--- config.mk ---
export PLATFORM = asap7
export DESIGN_NAME = shift_arbiter
export DESIGN_NICKNAME = d
export VERILOG_FILES = /design/src/rtl/shift_arbiter_pkg.sv /design/src/rtl/barrel_shift_core.sv /design/src/rtl/shift_arbiter.sv
export SDC_FILE = /design/constraint.sdc
export NUM_CORES = 1
export LEC_CHECK = 0
export BUFFER_PORTS_ARGS = -buffer_cell BUFx2_ASAP7_75t_R
export CAP_MARGIN = 40
export CORE_UTILIZATION = 45
export CORNER = TC
export DETAILED_ROUTE_END_ITERATION = 12
export PLACE_DENSITY_LB_ADDON = 0.05
export SYNTH_ARGS = -nofsm -noshare
export SYNTH_HDL_FRONTEND = slang
export SYNTH_HIERARCHICAL = 1
export SYNTH_MINIMUM_KEEP_SIZE = 0
export SYNTH_SLANG_ARGS = --single-unit
--- constraint.sdc ---
# times in ps, capacitances in fF
create_clock -name clk -period 815 [get_ports clk]
set_input_delay 40.75 -clock clk [delete_from_list [all_inputs] [get_ports clk]]
set_output_delay 40.75 -clock clk [all_outputs]
set_load 5 [all_outputs]
--- src/rtl/shift_arbiter_pkg.sv ---
// shift_arbiter_pkg: shared constants, slot state encoding and round-robin pick helper.
`default_nettype none

package shift_arbiter_pkg;

  localparam logic DIR_LEFT  = 1'b0;
  localparam logic DIR_RIGHT = 1'b1;

  // Upper bound on requesters the pick helper can scan.
  localparam int MAX_REQ = 64;

  typedef enum logic [0:0] {
    ST_EMPTY = 1'b0,
    ST_FULL  = 1'b1
  } slot_state_t;

  // First asserted valid bit at or after ptr, wrapping modulo nreq.
  // Returns ptr when nothing is valid; callers gate with the valid bit.
  function automatic int rr_pick(input logic [MAX_REQ-1:0] valid,
                                 input int ptr,
                                 input int nreq);
    int idx;
    rr_pick = ptr;
    // Scan from the farthest offset down so the nearest hit wins last.
    for (int k = MAX_REQ - 1; k >= 0; k--) begin
      if (k < nreq) begin
        idx = ptr + k;
        if (idx >= nreq) idx = idx - nreq;
        if (valid[idx]) rr_pick = idx;
      end
    end
  endfunction

endpackage

`default_nettype wire

--- src/rtl/barrel_shift_core.sv ---
// barrel_shift_core: combinational logical barrel shifter, zero fill, log2 mux stages.
`default_nettype none

module barrel_shift_core
  import shift_arbiter_pkg::*;
#(
  parameter int WIDTH = 4,
  localparam int AW = $clog2(WIDTH)
) (
  input  logic [WIDTH-1:0] data_in,
  input  logic [AW-1:0]    shift_amt,
  input  logic             dir,
  output logic [WIDTH-1:0] data_out
);

  logic [WIDTH-1:0] stage [0:AW];

  assign stage[0] = data_in;

  for (genvar s = 0; s < AW; s++) begin : g_stage
    assign stage[s+1] = !shift_amt[s]     ? stage[s] :
                        (dir == DIR_RIGHT) ? (stage[s] >> (1 << s)) :
                                             (stage[s] << (1 << s));
  end

  assign data_out = stage[AW];

endmodule

`default_nettype wire

--- src/rtl/shift_arbiter.sv ---
// shift_arbiter: round-robin arbiter sharing one barrel shifter among NREQ requesters,
// with a single registered result slot under valid/ready backpressure.
`default_nettype none

module shift_arbiter
  import shift_arbiter_pkg::*;
#(
  parameter int WIDTH = 4,
  parameter int NREQ  = 4,
  localparam int AW = $clog2(WIDTH),
  localparam int IW = $clog2(NREQ)
) (
  input  logic                  clk,
  input  logic                  rst_n,
  input  logic [NREQ-1:0]       req_valid,
  output logic [NREQ-1:0]       req_ready,
  input  logic [NREQ*WIDTH-1:0] req_data,
  input  logic [NREQ*AW-1:0]    req_amt,
  input  logic [NREQ-1:0]       req_dir,
  output logic                  resp_valid,
  input  logic                  resp_ready,
  output logic [WIDTH-1:0]      resp_data,
  output logic [IW-1:0]         resp_id
);

  slot_state_t      state;
  slot_state_t      state_next;
  logic [IW-1:0]    rr_ptr;
  logic [IW-1:0]    grant;
  logic             slot_free;
  logic             accept;
  logic [WIDTH-1:0] sel_data;
  logic [AW-1:0]    sel_amt;
  logic             sel_dir;
  logic [WIDTH-1:0] shifted;

  assign resp_valid = (state == ST_FULL);
  assign slot_free  = (state == ST_EMPTY) || resp_ready;

  assign grant     = IW'(rr_pick(MAX_REQ'(req_valid), int'(rr_ptr), NREQ));
  assign accept    = req_valid[grant] && slot_free;
  assign req_ready = slot_free ? ((NREQ'(1) << grant) & req_valid) : '0;

  assign sel_data = req_data[grant*WIDTH +: WIDTH];
  assign sel_amt  = req_amt[grant*AW +: AW];
  assign sel_dir  = req_dir[grant];

  barrel_shift_core #(
    .WIDTH (WIDTH)
  ) u_shift (
    .data_in   (sel_data),
    .shift_amt (sel_amt),
    .dir       (sel_dir),
    .data_out  (shifted)
  );

  always_comb begin
    state_next = state;
    case (state)
      ST_EMPTY: if (accept) state_next = ST_FULL;
      ST_FULL: begin
        if (accept)          state_next = ST_FULL;
        else if (resp_ready) state_next = ST_EMPTY;
      end
      default: state_next = ST_EMPTY;
    endcase
  end

  always_ff @(posedge clk) begin
    if (!rst_n) begin
      state     <= ST_EMPTY;
      resp_data <= '0;
      resp_id   <= '0;
      rr_ptr    <= '0;
    end else begin
      state <= state_next;
      if (accept) begin
        resp_data <= shifted;
        resp_id   <= grant;
        rr_ptr    <= (grant == IW'(NREQ - 1)) ? '0 : grant + IW'(1);
      end
    end
  end

endmodule

`default_nettype wire

==> results.md, run 1 <==
Yosys:
- The share of the Yosys chip area taken by registers is 17.3%.
- The synthesized netlist devotes 0% of its cell area to adder and majority cells.
- The mean post-synth cell area is 0.117 um^2.
- The total of warnings raised by yosys is 33.
- Summing the areas of all compound-gate instances in the mapped netlist gives 50.2% of the synthesized area.
- After Yosys synthesis, and, or, nand and nor cells account for 19.8% of the synthesized area.
- After synthesis the cells add up to 15.2 um^2.
- The xor and xnor fraction of the mapped netlist area is 1.15%.
- The post-synthesis cell count is 130.
- The netlist uses 28 different library cells.
- After synthesis, the largest family of logic cells by area is compound AO/OA/AOI/OAI gates.
- Synthesis produced a netlist with a net count of 165.
- After synthesis the netlist holds a flip-flop and latch count of 9.

Drt:
- The number of nets with antenna violations after routing is 0.
- The detailed router placed 1,291 vias in this run.
- After detailed routing, the number of vias per cell comes to 6.06.
- For this block, the initial DRC count from the detailed router was 11.
- After detailed routing, the average wire length per cell comes to 1.49 um.
- The number of detailed-route iterations in the first pass is 2.
- The M4 wire length is 38 um.
- The M2 routed wirelength after detailed routing is 114 um.
- In the routed design, unresolved DRC markers number 0.
- For this block, the routed nets add up to 318 um of wire.
- Summed over all nets, wire length on M3 after detailed routing comes to 153 um.

Power:
- In this run switching power makes up 45.3% of total power.
- The internal power of the cells totals 0.0432 mW.
- In this run the power density over the cells is 4180 nW/um^2.
- In this run, flip-flops and latches consume 23.5% of the power.
- The clock power share is 11.6%.
- The analysis attributes to net switching a power of 0.0358 mW.
- The power share of the combinational group is 64.9%.
- The leakage component of the power is 14.1 nW.
- IR analysis of the VDD net gives a maximum drop of 0.00196 V.
- Summing internal, switching and leakage power gives 0.0791 mW.

Timing:
- The final hold violation count is 0.
- Setup repair after global routing left no endpoint under its margin.
- The accumulated negative setup slack is 0 ps.
- The final max-slew violation count is 0.
- The maximum clock frequency is 2280 MHz.
- The worst clock skew is 1.75 ps.
- Setup violations remaining at the end of the flow were counted as 0.
- For the pin with the worst max-slew slack, the measured transition is 131 ps.
- The worst relative slew slack is 59.2%.
- The post-route clock period utilization is 53.9%.
- The minimum clock period after layout is 439 ps.

Die:
- The placeable core area is 32.8 um^2.
- The number of ports placed on the die boundary is 46.
- The die is 7.81 um wide.
- The initialized floorplan defines 21 standard-cell rows.
- From bottom edge to top edge, the die measures 7.81 um.
- The effective utilization at floorplan is 46.3%.
- The area enclosed by the die boundary is 60.9 um^2.

Min path:
- The worst hold path begins at rst_n.
- The worst hold path belongs to the class in -> reg.

CTS:
- For this design, the CTS-stage hold fixing added 0 buffers.
- Post-CTS timing repair inserted 0 buffers for setup.
- After clock tree synthesis, the clock-pin slew on the worst setup and hold paths is 17 ps.
- The level count of the clock H-tree is 1.
- The clock tree from TritonCTS is done.
- The number of clock sinks is 9.
- No sink is reached through more buffers than the 2 on the longest clock path.
- The clock tree root buffer cell is BUFx2_ASAP7_75t_R.
- The later pin in the worst-skew pair is clocked with a latency of 37 ps.
- The number of buffers created by CTS is 3.
- The total of cells resized after clock tree synthesis is 0.

Place:
- The HPWL after detailed placement is 271 um.
- Summing all placed instances gives a cell area of 18.6 um^2.
- The routability-driven placement congestion ratio is 0.493.
- In this run, placement finished with an instance count of 209.
- The count of buffers added on input and output ports is 45.

Final layout:
- The design area is 18.9 um^2.
- Once layout is complete, the cells apart from fillers number 213.
- The share of cells above drive strength 1 is 49.1%.
- 0 antenna diodes ended up in the layout.
- The final design utilization is 57.8%.
- Relative to the synthesized area, the layout overhead comes to 24.7%.
- The final net count is 207.

Worst setup path:
- The worst register-to-register path begins at rr_ptr[1].
- For this run, the slowest stage of the critical path takes 70 ps.
- The most common cell type on the critical path is OA211x2_ASAP7_75t_R.
- The critical path launch point type is a flip-flop.
- Tracing the worst setup path back leads to its startpoint at rr_ptr[1].
- The arrival time reported for the critical path endpoint is 465 ps.
- Along the worst path, the maximum fanout reaches 19.
- Together, buffers and inverters on the worst path number 0.
- Walking the worst path, the cells encountered are OR3x1 -> OA211x2 -> NOR2x2 -> AOI211x1 -> AOI21x1 -> AND4x1 -> AO31x2 -> AO21x2 -> OA211x2.
- The element type at the critical path end is a flip-flop.
- The critical path class is reg -> reg.
- Among all stages on the critical path, the largest delay is contributed by DFFHQNx1_ASAP7_75t_R.
- The kind of cell with the highest combined delay along the critical path is compound AO/OA/AOI/OAI gates.
- At the worst endpoint, the required time is 841 ps.

Global route:
- The total overflow left after global routing is 0.
- The number of global-route vias before repair is 1,294.
- The largest net degree at the start of global routing is 20.
- The first global-routing pass estimated 541 um of wire.
- Global routing used 6.82% of the available tracks across all layers.

Run status:
- The flow ran to the end, and the final reports show no timing, DRC or antenna violations.

Flow run:
- Max-cap violations in this run came to 0.
[kinds of logic (layout without fill, tap and decap cells)]
group | after synthesis | in the layout
AOI/OAI and AO/OA | 63 | 63
and+or+nand+nor | 33 | 33
buffers and inverters | 24 | 65
DFF | 9 | 9
xor gates and xnor gates | 1 | 1
[layout by cell type (no fill, tap or decap), drive strengths merged]
cell,count
BUF,49
OA21,17
INV,16
AOI21,15
NAND2,10
OA211,10
DFFHQN,9
AOI211,7
NOR2,6
AND3,5
OR3,4
OAI21,4
AO21,4
AO22,3
AND2,3
AND4,3
OR2,1
AO222,1
XNOR2,1
OR4,1
AO31,1
AO32,1
[power groups by stage]
| stage | Sequential (mW) | Combinational, mW | Clock (mW) |
|---|---|---|---|
| final | 0.0186 | 0.0513 | 0.00920 |
| after global routing | 0.0187 | 0.0540 | 0.00989 |
| after CTS | 0.0186 | 0.0515 | 0.00934 |
| after detailed placement | 0.0190 | 0.0514 | 0 |
| after global placement | 0.0190 | 0.0509 | 0 |
| after floorplan | 0.0188 | 0.0478 | 0 |
[layer usage]
metal  share of wire [%]  vias to the layer above  track usage [%]
M1                     -                      552                -
M2                    36                      650             14.5
M3                    48                       73             13.7
M4                    12                       16             3.33
M5                   3.8                        0             1.87
M6                     0                        0                0
M7                     0                        -                0
[path summary, 6_finish.rpt]
check / end / slack [ps] / cells past startpoint
min: resp_valid / 33 / 2
min reg2reg: resp_data[2] / 83 / 2
max reg2reg: resp_data[0] / 376 / 9
max: resp_data[0] / 376 / 9
[layout make-up]
| type | count | area [um^2] |
|---|---|---|
| fillers | 201 | 13.8 |
| well taps | 42 | 1.22 |
| repair buffers | 45 | 3.28 |
| inverters | 16 | 0.700 |
| flip-flops and latches | 9 | 2.62 |
| multi-input cells | 97 | 10.8 |
| clock buffers | 4 | 0.292 |
[worst reg2reg max path, delay by kind of cell, from the launching register on]
kind | cells | stage delay (ps)
and+or+nand+nor | 3 | 139
DFF | 1 | 70
AOI/OAI and AO/OA | 6 | 219
[cells in the mapped netlist]
| cell type | instances | area (um^2) |
|---|---|---|
| BUFx3_ASAP7_75t_R | 1 | 0.0875 |
| NOR2x1_ASAP7_75t_R | 5 | 0.437 |
| BUFx4f_ASAP7_75t_R | 1 | 0.117 |
| AND4x1_ASAP7_75t_R | 3 | 0.306 |
| NAND2x1_ASAP7_75t_R | 10 | 0.875 |
| AND2x2_ASAP7_75t_R | 3 | 0.262 |
| AO22x1_ASAP7_75t_R | 3 | 0.394 |
| AND3x1_ASAP7_75t_R | 5 | 0.437 |
| BUFx12f_ASAP7_75t_R | 1 | 0.262 |
| AO21x1_ASAP7_75t_R | 3 | 0.262 |
| AO32x1_ASAP7_75t_R | 1 | 0.117 |
| NOR2x2_ASAP7_75t_R | 1 | 0.146 |
| AO31x2_ASAP7_75t_R | 1 | 0.233 |
| BUFx6f_ASAP7_75t_R | 3 | 0.437 |
| INVx1_ASAP7_75t_R | 16 | 0.700 |
| DFFHQNx1_ASAP7_75t_R | 9 | 2.62 |
| AOI21x1_ASAP7_75t_R | 15 | 1.75 |
| XNOR2x1_ASAP7_75t_R | 1 | 0.175 |
| OR3x1_ASAP7_75t_R | 4 | 0.350 |
| AOI211x1_ASAP7_75t_R | 7 | 1.22 |
| OA211x2_ASAP7_75t_R | 10 | 1.17 |
| OR2x2_ASAP7_75t_R | 1 | 0.0875 |
| OAI21x1_ASAP7_75t_R | 4 | 0.467 |
| OA21x2_ASAP7_75t_R | 17 | 1.74 |
| BUFx2_ASAP7_75t_R | 2 | 0.146 |
| AO21x2_ASAP7_75t_R | 1 | 0.102 |
| OR4x1_ASAP7_75t_R | 1 | 0.102 |
| AO222x2_ASAP7_75t_R | 1 | 0.175 |
[state kept, by name, summed over array words and instances, names as in the netlist]
name        flops
rr_ptr          2
resp_data       4
resp_id         2
resp_valid      1
[metrics by stage]
| step | hold slack (ps) | worst slack [ps] |
|---|---|---|
| after floorplan | 43.8 | 436 |
| after global placement | 75.1 | 381 |
| after detailed placement | 74.8 | 375 |
| after CTS | 31.9 | 377 |
| after global routing | 31.2 | 357 |
| final | 33.1 | 376 |
Note: power is estimated with default switching activity, not from simulation.
==> run 2: changes to the inputs <==
- clock period: 815 -> 360 ps (I/O delays scaled with it)
==> run 2 against run 1 <==
Effect of this change: first-iteration DRC count rose by 55%; global-route usage is 0.073 points higher; sequential cell count unchanged; register-to-register slack got worse by 370 ps; sequential power up 120%; non-clock buffer count grew 18; combinational power grew to 2.8 times the previous value.
==> results.md, run 2 (synthesized netlist as in run 1, its figures left out) <==
Die:
- The number of ports placed on the die boundary is 46 (unchanged).
- The area enclosed by the die boundary is 60.9 um^2 (unchanged).
- The effective utilization at floorplan was 46.3% (unchanged).
- The die extent in x was 7.81 um (unchanged).
- The row count is 21 (unchanged).
- The placeable core area came to 32.8 um^2 (unchanged).
- The y dimension of the die came to 7.81 um (unchanged).

Final layout:
- Regs by FF count: resp_data (4), resp_id (2), rr_ptr (2) (unchanged).
- The diode insertion count for antenna repair came to 0 (unchanged).
- The design area was 21.1 um^2 (was 18.9 um^2).
- The number of flip-flops in the largest register is 4 (unchanged).
- The final design utilization is 64.3% (was 57.8%).
- The register with the most flip-flops is resp_data (unchanged).
- The share of cells above drive strength 1 is 55.0% (was 49.1%).
- The final net count was 225 (was 207).
- The most common library cell in the layout ignoring fill and taps is BUFx2_ASAP7_75t_R (unchanged).
- The final standard cell count with taps included and fillers excluded is 231 (was 213).
- Most frequent cells in the layout: BUFx2_ASAP7_75t_R, OA21x2_ASAP7_75t_R, AOI21x1_ASAP7_75t_R (was BUFx2_ASAP7_75t_R, OA21x2_ASAP7_75t_R, INVx1_ASAP7_75t_R).
- The fill cell total of the finished layout is 192 (was 201).
- The area added between synthesis and finish was 38.8% (was 24.7%).

Worst setup path:
- The capture point of the worst reg-to-reg path is resp_data[1] (was resp_data[0]).
- The setup slack of the worst register-to-register path is 7 ps (was 376 ps).
- The maximum net fanout on the critical path came to 8 (was 19).
- The critical path launch point type is a flip-flop (unchanged).
- The number of buffer and inverter stages on the critical path is 5 (was 0).
- The start of the worst register-to-register path is rr_ptr[1] (unchanged).
- The maximum cell stage delay along the critical path is 61 ps (was 70 ps).
- The critical path data required time is 388 ps (was 841 ps).
- The number of cells on the worst reg-to-reg path is 11 (was 9).
- The cell class contributing the biggest share of worst-path delay is compound AO/OA/AOI/OAI gates (unchanged).
- Ordered cell list for the critical path: BUFx3 -> INVx2 -> AO22x1 -> AO222x2 -> BUFx6f -> AOI21x1 -> BUFx3 -> INVx1 -> AO21x1 -> OAI21x1 -> OA211x2 (was OR3x1 -> OA211x2 -> NOR2x2 -> AOI211x1 -> AOI21x1 -> AND4x1 -> AO31x2 -> AO21x2 -> OA211x2).
- The critical path class is reg -> reg (unchanged).
- The element type at the critical path end is a flip-flop (unchanged).
- The most common cell type on the critical path is BUFx3_ASAP7_75t_R (was OA211x2_ASAP7_75t_R).
- The cell with the largest stage delay on the worst path was DFFHQNx1_ASAP7_75t_R (unchanged).
- The arrival time reported for the critical path endpoint came to 382 ps (was 465 ps).

CTS:
- The clock-pin transition on the worst setup and hold timing paths is 21 ps (was 17 ps).
- The number of buffers created by CTS is 3 (unchanged).
- The worst-skew pair later-pin latency is 40 ps (was 37 ps).
- The number of clock sinks was 9 (unchanged).
- The level count of the clock H-tree is 1 (unchanged).
- The number of hold buffers added after CTS was 0 (unchanged).
- The clock tree from TritonCTS is done (unchanged).
- The clock tree root buffer cell was BUFx2_ASAP7_75t_R (unchanged).
- The clock tree buffer depth is 2 (unchanged).

Power:
- The maximum VDD drop is 0.00647 V (was 0.00196 V).
- The ratio of total power to cell area is 10,200 nW/um^2 (was 4180 nW/um^2).
- The cell-internal power is 0.126 mW (was 0.0432 mW).
- The portion of total power attributed to sequential cells is 19.2% (was 23.5%).
- The switching power summed over all nets came to 0.0890 mW (was 0.0358 mW).
- The leakage component of the power was 17.2 nW (was 14.1 nW).
- The proportion of total power due to net switching is 41.5% (was 45.3%).
- The clock power share was 14.8% (was 11.6%).
- The power share of the combinational group is 66.0% (was 64.9%).

Drt:
- The M2 routed wirelength after detailed routing is 112 um (was 114 um).
- The M3 wire length is 184 um (was 153 um).
- The number of detailed-route iterations in the first pass is 4 (was 2).
- The routed wirelength normalized by instance count is 1.51 um (was 1.49 um).
- The post-detailed-route via-to-cell ratio was 6.05 (was 6.06).
- The number of nets with antenna violations after routing is 0 (unchanged).
- The routed wire length is 349 um (was 318 um).
- The M4 wire length was 36 um (was 38 um).
- The number of violations reported at the end of detailed-routing iteration 0 is 17 (was 11).
- The via count is 1,398 (was 1,291).
- The total DRC errors in the routed layout came to 0 (unchanged).

Place:
- The routability-driven placement congestion ratio is 0.522 (was 0.493).
- The number of I/O port buffers is 45 (unchanged).
- The HPWL after detailed placement is 288 um (was 271 um).
- The placed instance count is 221 (was 209).
- The post-placement cell area is 20.0 um^2 (was 18.6 um^2).

Timing:
- The measured slew at the worst slew-check pin is 130 ps (was 131 ps).
- The worst clock skew came to 2.23 ps (was 1.75 ps).
- The accumulated negative setup slack is 0 ps (unchanged).
- The final max-slew violation count is 0 (unchanged).
- The count of final setup violators is 0 (unchanged).
- The minimum clock period after layout was 353 ps (was 439 ps).
- The worst relative slew slack is 59.5% (was 59.2%).
- Setup repair after global routing missed its margin: false (unchanged).
- The post-route clock period utilization is 98.2% (was 53.9%).
- The maximum clock frequency is 2830 MHz (was 2280 MHz).
- The final hold violation count came to 0 (unchanged).

Global route:
- The first-pass GRT wire length is 550 um (was 541 um).
- The number of global-route vias before repair came to 1,360 (was 1,294).
- The largest net degree at the start of global routing is 17 (was 20).
- The global-route congestion overflow total is 0 (unchanged).
- The total global routing track utilization is 6.90% (was 6.82%).

Flow run:
- The max capacitance violation total is 0 (unchanged).

Min path:
- The number of cells on the worst hold path is 2 (unchanged).
- The start point of the worst min-delay path is rst_n (unchanged).
- The type of the tightest min-delay check was in -> reg (unchanged).
- The end point of the worst hold path is resp_id[0] (was resp_valid).

Run status:
- Outcome: finished clean (unchanged).
## run 2: cell count changes in the layout (fill, tap and decap cells not counted), sizes merged
cell / delta
BUF: +18
## run 2: final cells by class
type | count | area (um^2) | share of cell area [%]
repair buffers | 63 | 5.26 | 25.0
inverters | 16 | 0.729 | 3.46
flip-flops and latches | 9 | 2.62 | 12.5
multi-input cells | 97 | 10.8 | 51.3
well taps | 42 | 1.22 | 5.81
clock buffers | 4 | 0.423 | 2.01
## run 2: worst max-delay path by stage
stage                         start           end  cells after the start
after floorplan           rr_ptr[1]  resp_data[0]                     11
after global placement    rr_ptr[1]  resp_data[3]                     10
after detailed placement  rr_ptr[1]  resp_data[2]                     10
after CTS                 rr_ptr[1]  resp_data[0]                     11
after global routing      rr_ptr[1]  resp_data[1]                     11
final                     rr_ptr[1]  resp_data[1]                     11
## run 2: worst register-to-register path, stage by stage, from the launching register on
cell and delay, ps:
DFFHQNx1_ASAP7_75t_R 61, BUFx3_ASAP7_75t_R 26, INVx2_ASAP7_75t_R 8, AO22x1_ASAP7_75t_R 26, AO222x2_ASAP7_75t_R 58, BUFx6f_ASAP7_75t_R 31
AOI21x1_ASAP7_75t_R 25, BUFx3_ASAP7_75t_R 32, INVx1_ASAP7_75t_R 14, AO21x1_ASAP7_75t_R 24, OAI21x1_ASAP7_75t_R 12, OA211x2_ASAP7_75t_R 26
## run 2: metal layers
metal	share of wire, %	vias up	track usage [%]
M1	-	588	-
M2	32	712	12.5
M3	53	74	15.4
M4	10	24	3.82
M5	4.6	0	1.73
M6	0	0	0
M7	0	-	0
## run 2: power groups by stage
stage	registers, mW	clock network [mW]	logic (mW)
CTS	0.0415	0.0320	0.136
floorplan	0.0425	0	0.109
global placement	0.0425	0	0.133
global route	0.0414	0.0333	0.148
finish	0.0412	0.0317	0.142
detailed placement	0.0426	0	0.135
## run 2: timing repair
| action | CTS | global route |
|---|---|---|
| setup buffers | 1 | 5 |
| resized for setup | 1 | 0 |
| setup endpoints to repair | 2 | 4 |
| pin swaps | 1 | 2 |
## run 2: per-stage QoR
stage | power (mW) | worst slack (ps) | hold slack [ps]
after CTS | 0.210 | -0.0128 | 6.15
final | 0.215 | 6.51 | 6.63
after global routing | 0.222 | 0.00713 | 5.40
after detailed placement | 0.177 | -5.07 | 52.3
after floorplan | 0.152 | -7.25 | 21.1
after global placement | 0.175 | 2.78 | 52.0
